### src/rtl/uart_pkg.sv
// Shared definitions for the UART transmit controller: FSM encoding, frame
// lengths and the parity function.
package uart_pkg;

  typedef enum logic [1:0] {
    StIdle  = 2'd0,
    StLoad  = 2'd1,
    StShift = 2'd2,
    StGap   = 2'd3
  } tx_state_e;

  // Shift cycles per frame: 8 data bits + parity + stop, or 8 data bits + stop.
  localparam logic [3:0] FRAME_SHIFTS_PAR   = 4'd10;
  localparam logic [3:0] FRAME_SHIFTS_NOPAR = 4'd9;

  // Slot-8 bit: parity when enabled, otherwise a stop bit (1).
  function automatic logic parity_calc(input logic [7:0] data, input logic en, input logic odd);
    return en ? ((^data) ^ odd) : 1'b1;
  endfunction

  function automatic logic [3:0] frame_shifts(input logic en);
    return en ? FRAME_SHIFTS_PAR : FRAME_SHIFTS_NOPAR;
  endfunction

endpackage

### src/rtl/rr_arb2.sv
// Two-way round-robin arbiter. The grant is combinational; the last-grant
// register only moves when the controller actually accepts a request.
module rr_arb2 (
  input  logic clk_i,
  input  logic rst_i,
  input  logic req0_i,
  input  logic req1_i,
  input  logic accept_i,
  output logic gnt_valid_o,
  output logic gnt_id_o
);

  logic last_q, last_d;

  // Lone requester wins; with both pending the one not granted last wins.
  always_comb begin
    gnt_valid_o = req0_i | req1_i;
    if (req0_i && req1_i) begin
      gnt_id_o = ~last_q;
    end else begin
      gnt_id_o = req1_i;
    end
    last_d = accept_i ? gnt_id_o : last_q;
  end

  // Last-grant register; resets to 1 so requester 0 wins the first tie.
  always_ff @(posedge clk_i) begin
    if (rst_i) begin
      last_q <= 1'b1;
    end else begin
      last_q <= last_d;
    end
  end

endmodule

### src/rtl/uart_tx_arb_ctrl.sv
// UART transmit controller: arbitrates two byte requesters and sequences the
// load/shift strobes of a downstream PISO, one bit-time per clock.
module uart_tx_arb_ctrl
  import uart_pkg::*;
#(
  parameter int unsigned GAP_CYCLES = 1
) (
  input  logic       tx_clk,
  input  logic       tx_rst,
  input  logic       req0_valid,
  input  logic [7:0] req0_data,
  output logic       req0_ready,
  input  logic       req1_valid,
  input  logic [7:0] req1_data,
  output logic       req1_ready,
  input  logic       cfg_parity_en,
  input  logic       cfg_parity_odd,
  output logic       load,
  output logic       shift,
  output logic [7:0] p_data_out,
  output logic       parity_bit,
  output logic       busy,
  output logic       grant_id,
  output logic       frame_done
);

  localparam int unsigned GapW       = (GAP_CYCLES > 1) ? $clog2(GAP_CYCLES) : 1;
  localparam int unsigned GapLastInt = (GAP_CYCLES > 0) ? GAP_CYCLES - 1 : 0;
  localparam logic [GapW-1:0] GapLast = GapLastInt[GapW-1:0];

  tx_state_e       state_q;
  logic            load_q, shift_q, frame_done_q, busy_q;
  logic [7:0]      data_q;
  logic            par_en_q, par_odd_q, grant_q;
  logic [3:0]      shift_cnt_q;
  logic [GapW-1:0] gap_cnt_q;

  logic            gnt_valid, gnt_id, accept;
  logic [3:0]      last_shift;

  rr_arb2 u_arb (
    .clk_i      (tx_clk),
    .rst_i      (tx_rst),
    .req0_i     (req0_valid),
    .req1_i     (req1_valid),
    .accept_i   (accept),
    .gnt_valid_o(gnt_valid),
    .gnt_id_o   (gnt_id)
  );

  // Acceptance is only possible in IDLE and never while reset is held.
  assign accept     = (state_q == StIdle) && gnt_valid && !tx_rst;
  assign req0_ready = accept && !gnt_id;
  assign req1_ready = accept && gnt_id;

  // Frame length follows the parity setting latched at acceptance.
  assign last_shift = frame_shifts(par_en_q) - 4'd1;

  // Frame sequencer with registered strobes; every output follows the state it enters.
  always_ff @(posedge tx_clk) begin
    if (tx_rst) begin
      state_q      <= StIdle;
      load_q       <= 1'b0;
      shift_q      <= 1'b0;
      frame_done_q <= 1'b0;
      busy_q       <= 1'b0;
      data_q       <= 8'h00;
      par_en_q     <= 1'b0;
      par_odd_q    <= 1'b0;
      grant_q      <= 1'b0;
      shift_cnt_q  <= 4'd0;
      gap_cnt_q    <= '0;
    end else begin
      unique case (state_q)
        StIdle: begin
          if (accept) begin
            state_q   <= StLoad;
            load_q    <= 1'b1;
            busy_q    <= 1'b1;
            data_q    <= gnt_id ? req1_data : req0_data;
            par_en_q  <= cfg_parity_en;
            par_odd_q <= cfg_parity_odd;
            grant_q   <= gnt_id;
          end
        end
        StLoad: begin
          state_q      <= StShift;
          load_q       <= 1'b0;
          shift_q      <= 1'b1;
          shift_cnt_q  <= 4'd0;
          frame_done_q <= 1'b0;
        end
        StShift: begin
          if (shift_cnt_q == last_shift) begin
            shift_q      <= 1'b0;
            frame_done_q <= 1'b0;
            if (GAP_CYCLES == 0) begin
              state_q <= StIdle;
              busy_q  <= 1'b0;
            end else begin
              state_q   <= StGap;
              gap_cnt_q <= '0;
            end
          end else begin
            shift_cnt_q  <= shift_cnt_q + 4'd1;
            // Pulse lands on the cycle whose count equals last_shift.
            frame_done_q <= (shift_cnt_q == (last_shift - 4'd1));
          end
        end
        StGap: begin
          if (gap_cnt_q == GapLast) begin
            state_q <= StIdle;
            busy_q  <= 1'b0;
          end else begin
            gap_cnt_q <= gap_cnt_q + 1'b1;
          end
        end
        default: state_q <= StIdle;
      endcase
    end
  end

  assign load       = load_q;
  assign shift      = shift_q;
  assign frame_done = frame_done_q;
  assign busy       = busy_q;
  assign p_data_out = data_q;
  assign grant_id   = grant_q;
  assign parity_bit = parity_calc(data_q, par_en_q, par_odd_q);

endmodule

### config.mk
export PLATFORM = ihp-sg13g2
export DESIGN_NAME = uart_tx_arb_ctrl
export DESIGN_NICKNAME = d
export VERILOG_FILES = /design/src/rtl/uart_pkg.sv /design/src/rtl/rr_arb2.sv /design/src/rtl/uart_tx_arb_ctrl.sv
export SDC_FILE = /design/constraint.sdc
export NUM_CORES = 1
export LEC_CHECK = 0
export ABC_AREA = 1
export BUFFER_PORTS_ARGS = -buffer_cell sg13g2_buf_4
export CELL_PAD_IN_SITES_DETAIL_PLACEMENT = 1
export CELL_PAD_IN_SITES_GLOBAL_PLACEMENT = 2
export CORE_ASPECT_RATIO = 1.2
export CORE_MARGIN = 22
export CORE_UTILIZATION = 29
export DETAILED_ROUTE_END_ITERATION = 10
export MAX_ROUTING_LAYER = Metal4
export PLACE_DENSITY_LB_ADDON = 0.1
export SYNTH_ARGS = -nofsm -noshare
export SYNTH_HDL_FRONTEND = slang
export SYNTH_HIERARCHICAL = 1
export SYNTH_SLANG_ARGS = --single-unit
### constraint.sdc
create_clock -name tx_clk -period 0.8 [get_ports tx_clk]
set_input_delay 0.08 -clock tx_clk [delete_from_list [all_inputs] [get_ports tx_clk]]
set_output_delay 0.08 -clock tx_clk [all_outputs]
set_load 0.02 [all_outputs]
### ihp-sg13g2_excerpts/config.mk
# From ihp-sg13g2/config.mk (excerpt)
# A value set with ?= is a default, which the design's own settings replace.
export DONT_USE_CELLS += \
sg13g2_lgcp_1 \
sg13g2_sighold \
sg13g2_slgcp_1 \
sg13g2_dfrbp_2
export IO_PLACER_V ?= Metal2
export IO_PLACER_H ?= Metal3
export CORE_MARGIN ?= 17.5
export PLACE_DENSITY ?= 0.65
export MIN_ROUTING_LAYER    ?= Metal2
export MAX_ROUTING_LAYER    ?= Metal5
### ihp-sg13g2_excerpts/tech.lef
# From ihp-sg13g2/lef/sg13g2_tech.lef (excerpt)
LAYER Metal1
  TYPE ROUTING ;
  DIRECTION HORIZONTAL ;
  PITCH 0.42 ;
  WIDTH 0.16 ;
END Metal1
LAYER Metal2
  TYPE ROUTING ;
  DIRECTION VERTICAL ;
  PITCH 0.48 ;
  WIDTH 0.20 ;
END Metal2
LAYER Metal3
  TYPE ROUTING ;
  DIRECTION HORIZONTAL ;
  PITCH 0.42 ;
  WIDTH 0.20 ;
END Metal3
LAYER Metal4
  TYPE ROUTING ;
  DIRECTION VERTICAL ;
  PITCH 0.48 ;
  WIDTH 0.20 ;
END Metal4
LAYER Metal5
  TYPE ROUTING ;
  DIRECTION HORIZONTAL ;
  PITCH 0.42 ;
  WIDTH 0.20 ;
END Metal5
# From ihp-sg13g2/lef/sg13g2_stdcell.lef (excerpt)
SITE CoreSite
  CLASS CORE ;
  SIZE 0.48 BY 3.78 ;
END CoreSite
### ihp-sg13g2_excerpts/setRC.tcl
# From ihp-sg13g2/setRC.tcl (excerpt)
# kohm/um and pF/um, for estimates until the routed wires are extracted.
set_layer_rc -layer Metal2 -resistance 2.53519E-03 -capacitance 1.69121E-04
set_layer_rc -layer Metal3 -resistance 1.54329E-03 -capacitance 1.82832E-04
set_layer_rc -layer Metal4 -resistance 6.31424E-04 -capacitance 1.66454E-04
set_layer_rc -layer Metal5 -resistance 6.84051E-04 -capacitance 8.57431E-05
set_wire_rc -signal -resistance 2.07259E-03 -capacitance 1.73072E-04
set_wire_rc -clock -resistance 2.48603E-03 -capacitance 1.44812E-04
### ihp-sg13g2_excerpts/cells.lib
/* Parts of the Liberty data used for synthesis and timing (excerpt, values as in the source). It
   holds, for a selection of cell families, the type with the most total area after synthesis of the
   first run. It also covers part of the worst setup path after synthesis of the first run. Some of
   that path's arcs have their delay table, with only the index points near the path's slews and
   loads. Where several tables fit an arc's edges, the slowest sets its delay; tables that set no
   delay on this path are left out. Further tables are examples, with their first few index points
   only. Other cells, attributes and tables are omitted. */
/* ihp-sg13g2/lib/sg13g2_stdcell_typ_1p20V_25C.lib */
library (sg13g2_stdcell_typ_1p20V_25C) {
  delay_model : table_lookup;
  capacitive_load_unit (1,pf);
  leakage_power_unit : "1pW";
  time_unit : "1ns";
  voltage_unit : "1V";
  nom_temperature : 25;
  nom_voltage : 1.2;
  operating_conditions (sg13g2_stdcell_typ_1p20V_25C) {
    process : 1;
    temperature : 25;
    voltage : 1.2;
  }
  power_lut_template (POWER_7x7ds1) {
    variable_1 : input_transition_time;
    variable_2 : total_output_net_capacitance;
  }
  lu_table_template (TIMING_DELAY_7x7ds1) {
    variable_1 : input_net_transition;
    variable_2 : total_output_net_capacitance;
  }
  power_lut_template (passive_POWER_7x1ds1) {
    variable_1 : input_transition_time;
  }
  cell (sg13g2_a21oi_1) {
    area : 9.072;
    cell_leakage_power : 114.477;
    pin (Y) {
      direction : "output";
      function : "!((A1*A2)+B1)";
    }
    pin (A1) {
      direction : "input";
      capacitance : 0.00301392;
      rise_capacitance : 0.00298592;
      fall_capacitance : 0.00304192;
    }
    pin (A2) {
      direction : "input";
      capacitance : 0.00304949;
      rise_capacitance : 0.00309582;
      fall_capacitance : 0.00300316;
    }
    pin (B1) {
      direction : "input";
      capacitance : 0.00287829;
      rise_capacitance : 0.0029488;
      fall_capacitance : 0.00280779;
    }
  }
  cell (sg13g2_dfrbpq_1) {
    area : 48.9888;
    cell_leakage_power : 510.516;
    pin (Q) {
      direction : "output";
      function : "IQ";
      timing () {
        related_pin : "CLK";
        timing_sense : non_unate;
        timing_type : rising_edge;
        cell_rise (TIMING_DELAY_7x7ds1) {
          index_1 ("0.0186, 0.0966");
          index_2 ("0.0234, 0.039");
          values ( \
            "0.221556, 0.264872", \
            "0.259702, 0.303134" \
          );
        }
      }
    }
    pin (CLK) {
      direction : "input";
      capacitance : 0.00276968;
      rise_capacitance : 0.00296935;
      fall_capacitance : 0.00253673;
      internal_power () {
        rise_power (passive_POWER_7x1ds1) {
          index_1 ("0.0186, 0.0966");
          values ( \
            "0.0110468, 0.0106605" \
          );
        }
      }
    }
    pin (D) {
      direction : "input";
      capacitance : 0.00141962;
      rise_capacitance : 0.00140953;
      fall_capacitance : 0.00142972;
    }
    pin (RESET_B) {
      direction : "input";
      capacitance : 0.00508666;
      rise_capacitance : 0.00509659;
      fall_capacitance : 0.00507838;
    }
    ff (IQ,IQN) {
      clear : "RESET_B'";
      clocked_on : "CLK";
      next_state : "D";
    }
  }
  cell (sg13g2_nand2_1) {
    area : 7.2576;
    cell_leakage_power : 81.2456;
    pin (Y) {
      direction : "output";
      function : "!(A*B)";
      timing () {
        related_pin : "B";
        timing_sense : negative_unate;
        timing_type : combinational;
        cell_fall (TIMING_DELAY_7x7ds1) {
          index_1 ("0.0186, 0.0966");
          index_2 ("0.001, 0.0234, 0.039");
          values ( \
            "0.0350609, 0.128175, 0.191859", \
            "0.0596944, 0.16506, 0.229528" \
          );
        }
      }
      internal_power () {
        related_pin : "B";
        rise_power (POWER_7x7ds1) {
          index_1 ("0.0186, 0.0966");
          index_2 ("0.001, 0.0234");
          values ( \
            "0.00191815, 0.00206323", \
            "0.00176814, 0.00192937" \
          );
        }
      }
    }
    pin (A) {
      direction : "input";
      capacitance : 0.00288593;
      rise_capacitance : 0.00292764;
      fall_capacitance : 0.00284422;
    }
    pin (B) {
      direction : "input";
      capacitance : 0.00297812;
      rise_capacitance : 0.00309603;
      fall_capacitance : 0.0028602;
    }
  }
  cell (sg13g2_nand3_1) {
    area : 9.072;
    pin (Y) {
      direction : "output";
      function : "!(A*B*C)";
      timing () {
        related_pin : "A";
        timing_sense : negative_unate;
        timing_type : combinational;
        cell_rise (TIMING_DELAY_7x7ds1) {
          index_1 ("0.0186, 0.0966, 0.174");
          index_2 ("0.001, 0.0234");
          values ( \
            "0.0256186, 0.0893872", \
            "0.0492942, 0.132368", \
            "0.0610425, 0.166523" \
          );
        }
      }
      timing () {
        related_pin : "B";
        timing_sense : negative_unate;
        timing_type : combinational;
        cell_fall (TIMING_DELAY_7x7ds1) {
          index_1 ("0.0186, 0.0966");
          index_2 ("0.001, 0.0234");
          values ( \
            "0.0533148, 0.188643", \
            "0.0793009, 0.223065" \
          );
        }
      }
    }
    pin (A) {
      direction : "input";
      capacitance : 0.00287977;
      rise_capacitance : 0.00291574;
      fall_capacitance : 0.0028438;
    }
    pin (B) {
      direction : "input";
      capacitance : 0.00300949;
      rise_capacitance : 0.00311491;
      fall_capacitance : 0.00290407;
    }
    pin (C) {
      direction : "input";
      capacitance : 0.00297917;
      rise_capacitance : 0.00310025;
      fall_capacitance : 0.00285809;
    }
  }
  cell (sg13g2_xnor2_1) {
    area : 14.5152;
    pin (Y) {
      direction : "output";
      function : "!(A^B)";
      timing () {
        related_pin : "B";
        timing_sense : positive_unate;
        timing_type : combinational;
        when : "A";
        cell_rise (TIMING_DELAY_7x7ds1) {
          index_1 ("0.0186, 0.0966, 0.174");
          index_2 ("0.001, 0.0234");
          values ( \
            "0.0680719, 0.134896", \
            "0.100331, 0.168662", \
            "0.121679, 0.190904" \
          );
        }
      }
    }
    pin (A) {
      direction : "input";
      capacitance : 0.00562179;
      rise_capacitance : 0.00565498;
      fall_capacitance : 0.0055886;
    }
    pin (B) {
      direction : "input";
      capacitance : 0.00508831;
      rise_capacitance : 0.00510961;
      fall_capacitance : 0.00506701;
    }
  }
  cell (sg13g2_xor2_1) {
    area : 14.5152;
    pin (X) {
      direction : "output";
      function : "(A^B)";
      timing () {
        related_pin : "A";
        timing_sense : positive_unate;
        timing_type : combinational;
        when : "!B";
        cell_rise (TIMING_DELAY_7x7ds1) {
          index_1 ("0.0966, 0.174, 0.3294");
          index_2 ("0.001, 0.0234, 0.039");
          values ( \
            "0.108702, 0.241829, 0.332504", \
            "0.133612, 0.266107, 0.356604", \
            "0.170334, 0.302101, 0.392365" \
          );
        }
      }
    }
    pin (A) {
      direction : "input";
      capacitance : 0.00574527;
      rise_capacitance : 0.00581365;
      fall_capacitance : 0.00567688;
    }
    pin (B) {
      direction : "input";
      capacitance : 0.00513561;
      rise_capacitance : 0.00521677;
      fall_capacitance : 0.00505445;
    }
  }
}
Yosys cells after proc, flatten, opt, wreduce, memory -nomap -nowiden. Cells that the tools add are included.

Register bits after elaboration: 23. Input bits: 22.

Reduce and logical (&&, ||, !) cells: 20. Add/sub/neg operators: 4. Muxes and demuxes: 20. Bitwise operators: 3. Eq/ne operators: 9.

Operator list (number): one-hot mux 1 bit (2 select lines) (5); AND reduction 2 bit (5); == test 4 bit (2); 2-to-1 mux 2 bit (4); 2-to-1 mux 8 bit (1); inequality test 2 bit, second input constant (4); one-hot mux 2 bit (4 select lines) (1); one-hot mux 4 bit (2 select lines) (1); nonzero test 2 bit (4); XOR reduction 8 bit (1); subtractor 4 x 1 -> 4 bit, second input constant (2); 2-to-1 mux 1 bit (7); AND reduction 3 bit (2); logical AND 1 bit (5); adder 4 x 1 -> 4 bit, second input constant (1); == test 2 bit, second input constant (2); 2-to-1 mux 4 bit (1); == test 2 x 1 -> 1 bit, second input constant (1); logical NOT 1 bit (2); logical NOT 2 bit (1); adder 1 bit, second input constant (1); inverter 1 bit (1); OR 1 bit (1); bitwise XOR 1 bit (1).

Longest topological paths before layout. Gate-level depths: netlist of the first run.

Depth after elaboration: 6. Mapped depth: 9. Gate-level depth less buffers: 9.

Modules after synthesis. The synthesis of the first run kept the hierarchy.

By module, submodules not included: uart_tx_arb_ctrl (instances 1, area each 2013.6 um2, cells an instance 134); rr_arb2 (instances 1, area each 128.8 um2, cells an instance 10).

Worst setup path before layout of the first run. OpenSTA, ideal clock, no wires.

Kind: register to output. Start: register data_q[2] (netlist: p_data_out[2]). End: output parity_bit. Required time: 0.720 ns. Arrival: 0.811 ns. Path buffers: 0. Path slack: -0.091 ns. Cell stages (with the launch flop): 6. Cells stage by stage: dfrbpq_1 > xor2_1 > xnor2_1 > nand2_1 > nand3_1 > nand3_1.

Longest elaborated chain between the ends: 3.

Ends and longest elaborated chain: start: declaration (RTL line uart_tx_arb_ctrl.sv:33) `logic [7:0] data_q;`; start signal: assignment (RTL line uart_tx_arb_ctrl.sv:80) `data_q <= gnt_id ? req1_data : req0_data;`; XOR reduction 8 bit (RTL line uart_pkg.sv:18) `return en ? ((^data) ^ odd) : 1'b1;`; bitwise XOR 1 bit (RTL line uart_pkg.sv:18); 2-to-1 mux 1 bit (RTL line uart_pkg.sv:18); end: declaration (RTL line uart_tx_arb_ctrl.sv:21) `output logic parity_bit,`.

Every way passes these cells.

Worst setup path after layout of the first run.
Start: register data_q[1] (netlist: p_data_out[1]). End: output parity_bit.

The elaborated chain is that of the path after synthesis.

Cells and area after synthesis of the first run, for the excerpt's cell types.
Cells by type: dfrbpq_1 (number 22, total area 1077.8 um2); nand2_1 (number 29, total area 210.5 um2); a21oi_1 (number 19, total area 172.4 um2); xnor2_1 (number 5, total area 72.6 um2); nand3_1 (number 7, total area 63.5 um2); xor2_1 (number 4, total area 58.1 um2); other types (16) (number 58, total area 487.7 um2); total (number 144, total area 2142.5 um2).

Worst setup path after synthesis of the first run, arc by arc. OpenSTA, ideal clock, no wires.

Kind: register to output. Launch clock arrival: 0.0000 ns.

Arcs: dfrbpq_1 (arc CLK->Q, edge in and out rise->rise, input transition 0.0000 ns, fanout 4, load capacitance 0.0346 pF, arc delay 0.2434 ns, output arrival 0.2434 ns); xor2_1 (arc A->X, edge in and out rise->rise, input transition 0.1478 ns, fanout 2, load capacitance 0.0082 pF, arc delay 0.1679 ns, output arrival 0.4113 ns); xnor2_1 (arc B->Y, edge in and out rise->rise, input transition 0.1044 ns, fanout 1, load capacitance 0.0031 pF, arc delay 0.1089 ns, output arrival 0.5201 ns); nand2_1 (arc B->Y, edge in and out rise->fall, input transition 0.0697 ns, fanout 2, load capacitance 0.0057 pF, arc delay 0.0724 ns, output arrival 0.5925 ns); nand3_1 (arc A->Y, edge in and out fall->rise, input transition 0.0518 ns, fanout 1, load capacitance 0.0031 pF, arc delay 0.0425 ns, output arrival 0.6350 ns); nand3_1 (arc B->Y, edge in and out rise->fall, input transition 0.0365 ns, fanout 1, load capacitance 0.0200 pF, arc delay 0.1757 ns, output arrival 0.8107 ns).

Arrival: 0.8107 ns. Required time: 0.7200 ns. Path slack: -0.0907 ns.

==> flow_summary.json, run 1 <==
{
  "status": "finished with violations",
  "violations": "negative setup slack",
  "tightest_slew_ps": 221,
  "p_int_w": 0.00228,
  "ios": 38,
  "area_delta_synth_final_pct": 77.3,
  "tap_cells": 0,
  "crit_slowest_cell": "dfrbpq_2",
  "p_sw_w": 0.000669,
  "dp_slack_ps": -170,
  "power_w": 0.00295,
  "dp_hpwl_um": 4500,
  "hp-class": "in -> reg",
  "cts_inserted_buffers": 5,
  "worstPathArrival_ps": 990,
  "path_class": "reg -> out",
  "power_density_nw_per_um2": 776,
  "cts_tree": "built",
  "rows": 24,
  "die_h_um": 138,
  "synth_ff_type": "dfrbpq_1",
  "ant_nets": 0,
  "cts.sinks": 22,
  "leakage_nw": 213,
  "clk_pin_slew_ps": 50,
  "crit_family": "XOR/XNOR gates",
  "maxSlewHeadroom_pct": 91.2,
  "crit_chain": "xor2_1, xor2_1, nand2_1, nand2_1, nand2_1, nand3_1, buf_4",
  "drtIter0Drc": 51,
  "fin_crit_sh_pct": 133,
  "comb_power_share_pct": 27.4,
  "drv_cap": 0,
  "cp.required_ps": 720,
  "yosysUniqueCellTypes": 22,
  "die_area_um2": 16900,
  "hold_buffers": 0,
  "drv_slew": 0,
  "netlist_instances": 144,
  "groute.usage.overall_pct": 7.08,
  "critPathCaptureType": "output port",
  "grt_pass1_wl_um": 9660,
  "first_pass_iters": 4,
  "synth-seq-cells": 22,
  "grt_overflow_total": 0,
  "grt_antenna_before_repair": 0,
  "clockBufferDepth": 2,
  "synth_top_area_share_pct": 50.3,
  "drive_gt1_share_pct": 48.3,
  "numPortBuffers": 37,
  "seqPwrFrac_pct": 55.8,
  "cts-root-buf": "buf_4",
  "crit_buf_inv": 1,
  "h-tree-depth": 2,
  "synthTopCellsByCount": "nand2_1, dfrbpq_1, a21oi_1",
  "start_kind": "flop",
  "wirelength_um": 6150,
  "max_freq_mhz": 936,
  "synth_top_area_cell": "dfrbpq_1",
  "via_count": 1316,
  "worst_slack_ps": -268,
  "fin_nets": 285,
  "seq_area_frac_synth_pct": 50.3,
  "netlist_area_um2": 2140,
  "finalSetupViolCount": 24,
  "synth.most_common_cell": "nand2_1",
  "core_area_um2": 7100,
  "crit_path_max_fanout": 2,
  "vdd_drop_max_mv": 6.13,
  "gp_congestion": 0.665,
  "finalHoldViolCount": 0,
  "stdcell_count": 263,
  "drv_fanout": 0,
  "dp.cells": 237,
  "vias_per_cell": 5.00,
  "grt_start_max_net_pins": 9,
  "diodes": 0,
  "clock_latency_ps": 190,
  "skew_ps": 4.06,
  "yosys_warnings": 4,
  "timing.final.crit_period_ps": 1070,
  "wire_per_inst_um": 23.4,
  "rsz0062_at_grt": "true",
  "route.detailed.drc": 0,
  "cpPeakStageDelay_ps": 200,
  "die_w_um": 122,
  "clkPwrFrac_pct": 16.8,
  "netlist_top_cells_area": "dfrbpq_1, nand2_1, a21oi_1",
  "grt_pass1_vias": 1473,
  "cp_common_cell": "nand2_1",
  "syn_area_per_cell_um2": 14.9,
  "p_sw_share_pct": 22.7,
  "initial_utilization_pct": 30.2
}
[final cells by class]
type	instances	area [µm²]
Multi-Input combinational cell	100	1060
Timing Repair Buffer	96	1260
Clock buffer	5	72.6
Fill cell	494	3300
Clock inverter	2	10.9
Inverter	16	129
Tie cell	22	160
Sequential cell	22	1100
[cell usage in the layout, fill, tap and decap left out]
cell type   n
buf_4      41
buf_1      35
tiehi      22
nand2_2    16
nand2_1    14
buf_8      13
dfrbpq_2   12
a21oi_2    11
dfrbpq_1   10
buf_2      10
a22oi_1     9
a21oi_1     9
nor2_2      8
nand3_1     7
inv_1       7
inv_2       7
o21ai_1     6
xnor2_1     5
xor2_1      4
inv_4       3
nor2_1      3
nand2b_1    3
nor2b_1     2
nor3_2      2
buf_16      2
inv_8       1
nor2b_2     1
[path summary, 6_finish.rpt]
| path | slack (ps) | depth (start not counted) | endpoint | start |
|---|---|---|---|---|
| setup reg to reg | -250 | 8 | p_data_out[2] | state_q[0] |
| setup / recovery | -270 | 7 | parity_bit | p_data_out[1] |
| hold reg to reg | 300 | 2 | load | load |
| hold / removal | 60 | 3 | p_data_out[3] | req0_data[3] |
[power groups by stage]
stage                     sequential, W  combinational, W  clock, W
after floorplan                 0.00169          0.000239         0
after global placement          0.00165          0.000546         0
after detailed placement        0.00166          0.000558         0
after CTS                       0.00164          0.000714  0.000515
after global routing            0.00165          0.000880  0.000561
final                           0.00165          0.000807  0.000496
[what timing repair did]
item,in CTS,in global routing
setup buffers,24,13
resized for setup,54,35
pin swaps,22,18
endpoints found under the hold margin,0,0
endpoints found under the setup margin,23,25
[metal layers]
layer	wire length [µm]	GRT usage (%)	up-vias
Metal2	3630	13.5	592
Metal5	0	-	-
Metal1	-	-	712
Metal3	2410	7.41	12
Metal4	115	0.250	0
[tightest hold or removal path, stage by stage]
cell and delay (ps):
buf_4 60, nand2_2 30, a21oi_2 40
[stage by stage]
step	utilization (%)	hold WS, ps	setup TNS, ps	cell area (µm²)
2_1_floorplan	-	139	-673	2290
3_3_place_gp	43.8	261	-1630	3110
3_5_place_dp	43.8	269	-2300	3110
4_1_cts	50.7	49.5	-2930	3600
5_1_grt	53.5	47.6	-5890	3800
6_report	53.5	55.6	-3950	3800
[logic make-up (layout without fill, tap and decap cells)]
family	Yosys count	in the layout	synth area share, %
AOI/OAI and AO/OA	35	35	15.8
xor gates and xnor gates	9	9	6.10
buffers and inverters	20	119	6.35
DFF	22	22	50.3
other	2	22	0.677
and+or+nand+nor	56	56	20.7
[registers in the layout (all words and copies together), names as in the netlist]
signal / flops
load: 1
par_odd_q: 1
u_arb/last_q: 1
state_q: 2
par_en_q: 1
busy: 1
frame_done: 1
shift_cnt_q: 4
p_data_out: 8
shift: 1
grant_id: 1
Note: power is estimated with default switching activity, not from simulation.
==> run 2, diff against run 1 <==
- BUFFER_PORTS_ARGS: -buffer_cell sg13g2_buf_4 -> -buffer_cell sg13g2_buf_2
==> run 2 against run 1 <==
  * The flow still finishes with violations (negative setup slack)
  * Hold slack improved by 2.4 ps
  * Routed wire length down 1.6%
  * Design area down 3.4%
  * Global-route usage decreased by 0.36 points
  * Non-clock buffer count increased by 4
  * Core utilization down 1.8 points
  * Via count shrank 1.8%
  * Die area unchanged
  * Combinational power fell by 4.0%
  * Flip-flop and latch count is the same
  * Power is 0.58% lower
==> flow_summary.json, run 2 (synthesis results as in run 1) <==
{
  "violations": "negative setup slack",
  "die_area_um2": 16900,
  "worstPathArrival_ps": 1030,
  "drtIter0Drc": 63,
  "vias_per_cell": 4.82,
  "finalSetupViolCount": 21,
  "gp_congestion": 0.673,
  "grt_pass1_wl_um": 9110,
  "numPortBuffers": 37,
  "die_h_um": 138,
  "largest_reg_flops": 8,
  "final_util_pct": 51.7,
  "finalHoldViolCount": 0,
  "hold_ws_ps": 58.0,
  "cts-root-buf": "buf_4",
  "stdcell_count": 268,
  "max_freq_mhz": 902,
  "tightest_slew_ps": 191,
  "drive_gt1_share_pct": 39.9,
  "clock_latency_ps": 190,
  "via_count": 1292,
  "route.metal4.wl_um": 52,
  "leakage_nw": 211,
  "grt_antenna_before_repair": 0,
  "ios": 38,
  "drv_fanout": 0,
  "worst_slack_ps": -309,
  "grt_start_max_net_pins": 9,
  "dp.cells": 239,
  "power_density_nw_per_um2": 799,
  "rows": 24,
  "h-tree-depth": 2,
  "clockBufferDepth": 2,
  "first_pass_iters": 4,
  "wl_metal2_um": 3700,
  "grt_pass1_vias": 1420,
  "tap_cells": 0,
  "hp-class": "in -> reg",
  "area_delta_synth_final_pct": 71.3,
  "crit_path_max_fanout": 2,
  "status": "finished with violations",
  "critPathCaptureType": "output port",
  "drv_cap": 0,
  "ant_nets": 0,
  "diodes": 0,
  "wirelength_um": 6050,
  "core_area_um2": 7100,
  "final_area_um2": 3670,
  "wire_per_inst_um": 22.6,
  "path_class": "reg -> out",
  "dp_hpwl_um": 4320,
  "skew_ps": 5.39,
  "start_kind": "flop",
  "cp.required_ps": 720,
  "maxSlewHeadroom_pct": 92.4,
  "die_w_um": 122,
  "groute.usage.overall_pct": 6.72,
  "clk_pin_slew_ps": 50,
  "initial_utilization_pct": 30.2,
  "fin_crit_sh_pct": 139,
  "fin_nets": 289,
  "grt_overflow_total": 0,
  "cts_tree": "built",
  "final_cell_mix": "buf_1, buf_2, tiehi",
  "placedInstanceArea_um2": 2910,
  "cts_inserted_buffers": 5,
  "route.detailed.drc": 0,
  "vdd_drop_max_mv": 16.9,
  "final_common_cell": "buf_1",
  "route.metal3.wl_um": 2300,
  "cts.sinks": 22,
  "tns_ps": -2960,
  "rsz0062_at_grt": "true",
  "timing.final.crit_period_ps": 1110,
  "drv_slew": 0
}
-- run 2: power by group --
part	internal, W	switching [W]	total [W]
sequential	0.00160	0.0000391	0.00164
clock	0.000252	0.000264	0.000516
combinational	0.000406	0.000369	0.000775
-- run 2: layer usage --
metal / vias to the layer above / global-route usage [%] / share of wire [%]
Metal1: 719 / - / -
Metal2: 563 / 13.2 / 61
Metal3: 10 / 6.92 / 38
Metal4: 0 / 0 / 0.86
Metal5: - / - / 0
-- run 2: what timing repair did --
item | CTS | global route
hold buffers | 0 | 0
pin swaps | 19 | 20
setup buffers | 15 | 12
gates resized for setup | 44 | 35
endpoints found under the setup margin | 22 | 25
hold endpoints to repair | 0 | 0
-- run 2: worst max-delay path, stage by stage, from the launching register on --
cell      delay (ps)
dfrbpq_2         200
xor2_1           160
xor2_1           140
nand2_1           70
nand2_1           50
nand2_1           60
nand3_1           50
buf_2            100
-- run 2: worst paths after layout --
path | from | to | slack, ps | cells past startpoint
setup / recovery | p_data_out[1] | parity_bit | -310 | 7
hold / removal | req0_data[3] | p_data_out[3] | 60 | 3
hold reg to reg | load | load | 290 | 2
setup reg to reg | state_q[1] | p_data_out[7] | -190 | 8
-- run 2: metrics by stage --
stage          power, W  setup slack (ps)
6_report        0.00293              -309
5_1_grt         0.00308              -407
3_3_place_gp    0.00215              -143
2_1_floorplan   0.00193             -78.9
4_1_cts         0.00282              -344
3_5_place_dp    0.00216              -167
-- run 2: area by class of cell --
class	instances	area [µm²]
multi-input combinational	100	1040
tie	22	160
inverter	16	134
fill	539	3430
clock inverter	2	10.9
sequential	22	1090
timing repair buffer	100	1160
clock buffer	6	79.8
==> run 3, diff against run 2 <==
- REMOVE_ABC_BUFFERS: default -> 1
==> run 3 against run 2 <==
  * The flow still finishes with violations (negative setup slack)
  * Global-route usage is 0.27 points lower
  * Worst setup slack better by 7.2 ps
  * First-iteration DRC count down 33%
  * Sequential share of layout area up 1.9 points
  * Count of clock-buffer cells in the layout is 1 lower
  * Flip-flop and latch count is the same
  * Critical path type unchanged
==> flow_summary.json, run 3 (synthesis results as in run 1) <==
{
  "finalHoldViolCount": 0,
  "numPortBuffers": 37,
  "worstReg2RegStart": "state_q[1]",
  "power_density_nw_per_um2": 823,
  "p_sw_w": 0.000654,
  "tns_ps": -3290,
  "min_path_cells": 3,
  "hold_path_end": "p_data_out[6]",
  "path_class": "reg -> out",
  "clk_pin_slew_ps": 50,
  "cts.sinks": 22,
  "hold_buffers": 0,
  "hold_path.startpoint": "req1_data[6]",
  "timing.final.crit_period_ps": 1100,
  "drtIter0Drc": 42,
  "drive_gt1_share_pct": 42.4,
  "start_kind": "flop",
  "final_common_cell": "buf_2",
  "drv_fanout": 0,
  "cpPeakStageDelay_ps": 200,
  "rows": 24,
  "hp-class": "in -> reg",
  "power_w": 0.00283,
  "crit_buf_inv": 1,
  "cts-root-buf": "buf_4",
  "cts_inserted_buffers": 5,
  "multi_input_area_um2": 1050,
  "first_pass_iters": 4,
  "vias_per_cell": 4.84,
  "skew_ps": 1.62,
  "grt_pass1_wl_um": 8720,
  "p_sw_share_pct": 23.1,
  "crit_slowest_cell": "dfrbpq_2",
  "vdd_drop_max_mv": 12.2,
  "ios": 38,
  "cp_common_cell": "nand3_1",
  "drv_slew": 0,
  "grt_pass1_vias": 1405,
  "maxSlewHeadroom_pct": 92.5,
  "ant_nets": 0,
  "via_count": 1269,
  "r2r_cells": 8,
  "cp.required_ps": 720,
  "rr_endpoint": "p_data_out[2]",
  "area_delta_synth_final_pct": 60.6,
  "grt_start_max_net_pins": 9,
  "h-tree-depth": 2,
  "diodes": 0,
  "crit_chain": "xnor2_1, xor2_1, nand2_2, nand3_1, nand3_1, buf_2",
  "die_area_um2": 16900,
  "grt_antenna_before_repair": 0,
  "drv_cap": 0,
  "crit_family": "XOR/XNOR gates",
  "initial_utilization_pct": 30.2,
  "tap_cells": 0,
  "gp_congestion": 0.648,
  "reg2reg_slack_ps": -220,
  "core_area_um2": 7100,
  "route.detailed.drc": 0,
  "comb_power_share_pct": 24.8,
  "status": "finished with violations",
  "largest_reg_flops": 8,
  "finalSetupViolCount": 20,
  "worstPathArrival_ps": 1020,
  "clockBufferDepth": 2,
  "fin_crit_sh_pct": 138,
  "n_fill_cell": 529,
  "dp_hpwl_um": 4490,
  "tightest_slew_ps": 187,
  "clock_latency_ps": 190,
  "p_int_w": 0.00218,
  "die_w_um": 122,
  "final_cell_mix": "buf_2, buf_1, tiehi",
  "wire_per_inst_um": 22.0,
  "worst_slack_ps": -301,
  "seqPwrFrac_pct": 57.8,
  "max_freq_mhz": 908,
  "fin_nets": 284,
  "leakage_nw": 221,
  "critPathCaptureType": "output port",
  "clkPwrFrac_pct": 17.5,
  "grt_overflow_total": 0,
  "cts_tree": "built",
  "groute.usage.overall_pct": 6.45,
  "regArea_um2": 1090,
  "violations": "negative setup slack",
  "die_h_um": 138,
  "crit_path_max_fanout": 2,
  "wirelength_um": 5760,
  "rsz0062_at_grt": "true"
}
## run 3: cell types whose count changed in the layout (fill, tap and decap cells not counted), moves of 2 or more
cell,previous run,this run
nand2_2,12,17
buf_2,39,46
buf_16,6,1
a21oi_1,11,13
inv_8,2,0
nand2_1,18,13
buf_1,48,40
inv_4,2,4
a21oi_2,9,7
## run 3: how the worst max path moves through the flow
| stage | to | depth (start not counted) | from | slack (ps) |
|---|---|---|---|---|
| 2_1_floorplan | p_data_out[0] | 5 | state_q[0] | -590 |
| 3_3_place_gp | shift_cnt_q[3] | 8 | state_q[1] | -140 |
| 3_5_place_dp | shift_cnt_q[3] | 8 | state_q[1] | -160 |
| 4_1_cts | parity_bit | 7 | p_data_out[7] | -320 |
| 5_1_grt | parity_bit | 6 | p_data_out[0] | -390 |
| 6_report | parity_bit | 6 | p_data_out[0] | -300 |
## run 3: stage by stage
stage | hold WS, ps | area (µm²) | setup WS [ps] | util (%) | instances
2_1_floorplan | 133 | 2250 | -595 | - | 160
3_3_place_gp | 263 | 2940 | -142 | 41.4 | 242
5_1_grt | 53.7 | 3440 | -391 | 48.5 | 262
4_1_cts | 54.4 | 3210 | -325 | 45.3 | 256
6_report | 59.7 | 3440 | -301 | 48.5 | 262
3_5_place_dp | 266 | 2940 | -165 | 41.4 | 242
## run 3: worst reg2reg max path: stages (launching register included)
cell and delay (ps):
dfrbpq_2 190, nor2_2 60, nand3_1 130, buf_2 120, buf_2 80, buf_8 80
buf_16 70, a22oi_1 80, a21oi_1 80
## run 3: final cells by class
| type | instances | area share (%) |
|---|---|---|
| Clock buffer | 5 | 2.11 |
| Clock inverter | 2 | 0.316 |
| Inverter | 16 | 3.43 |
| Multi-Input combinational cell | 100 | 30.6 |
| Sequential cell | 22 | 31.6 |
| Tie cell | 22 | 4.64 |
| Timing Repair Buffer | 95 | 27.4 |
## run 3: routing by layer
| metal | up-vias | part of all wire, % | wire length (µm) | track usage, % |
|---|---|---|---|---|
| Metal5 | - | 0 | 0 | - |
| Metal4 | 0 | 1.2 | 69 | 0.0278 |
| Metal3 | 20 | 39 | 2240 | 6.49 |
| Metal2 | 545 | 60 | 3460 | 12.8 |
| Metal1 | 704 | - | - | - |
## run 3: power groups by stage
stage                     Combinational, W  Clock [W]  Sequential (W)
after global placement            0.000503          0         0.00165
after detailed placement          0.000519          0         0.00165
after CTS                         0.000585   0.000516         0.00163
final                             0.000701   0.000495         0.00164
after floorplan                   0.000225          0         0.00169
after global routing              0.000767   0.000565         0.00164
## run 3: timing repair
action / CTS / global route
resized for setup: 36 / 38
setup buffers: 8 / 11
endpoints found under the setup margin: 22 / 25
pin swaps: 17 / 21
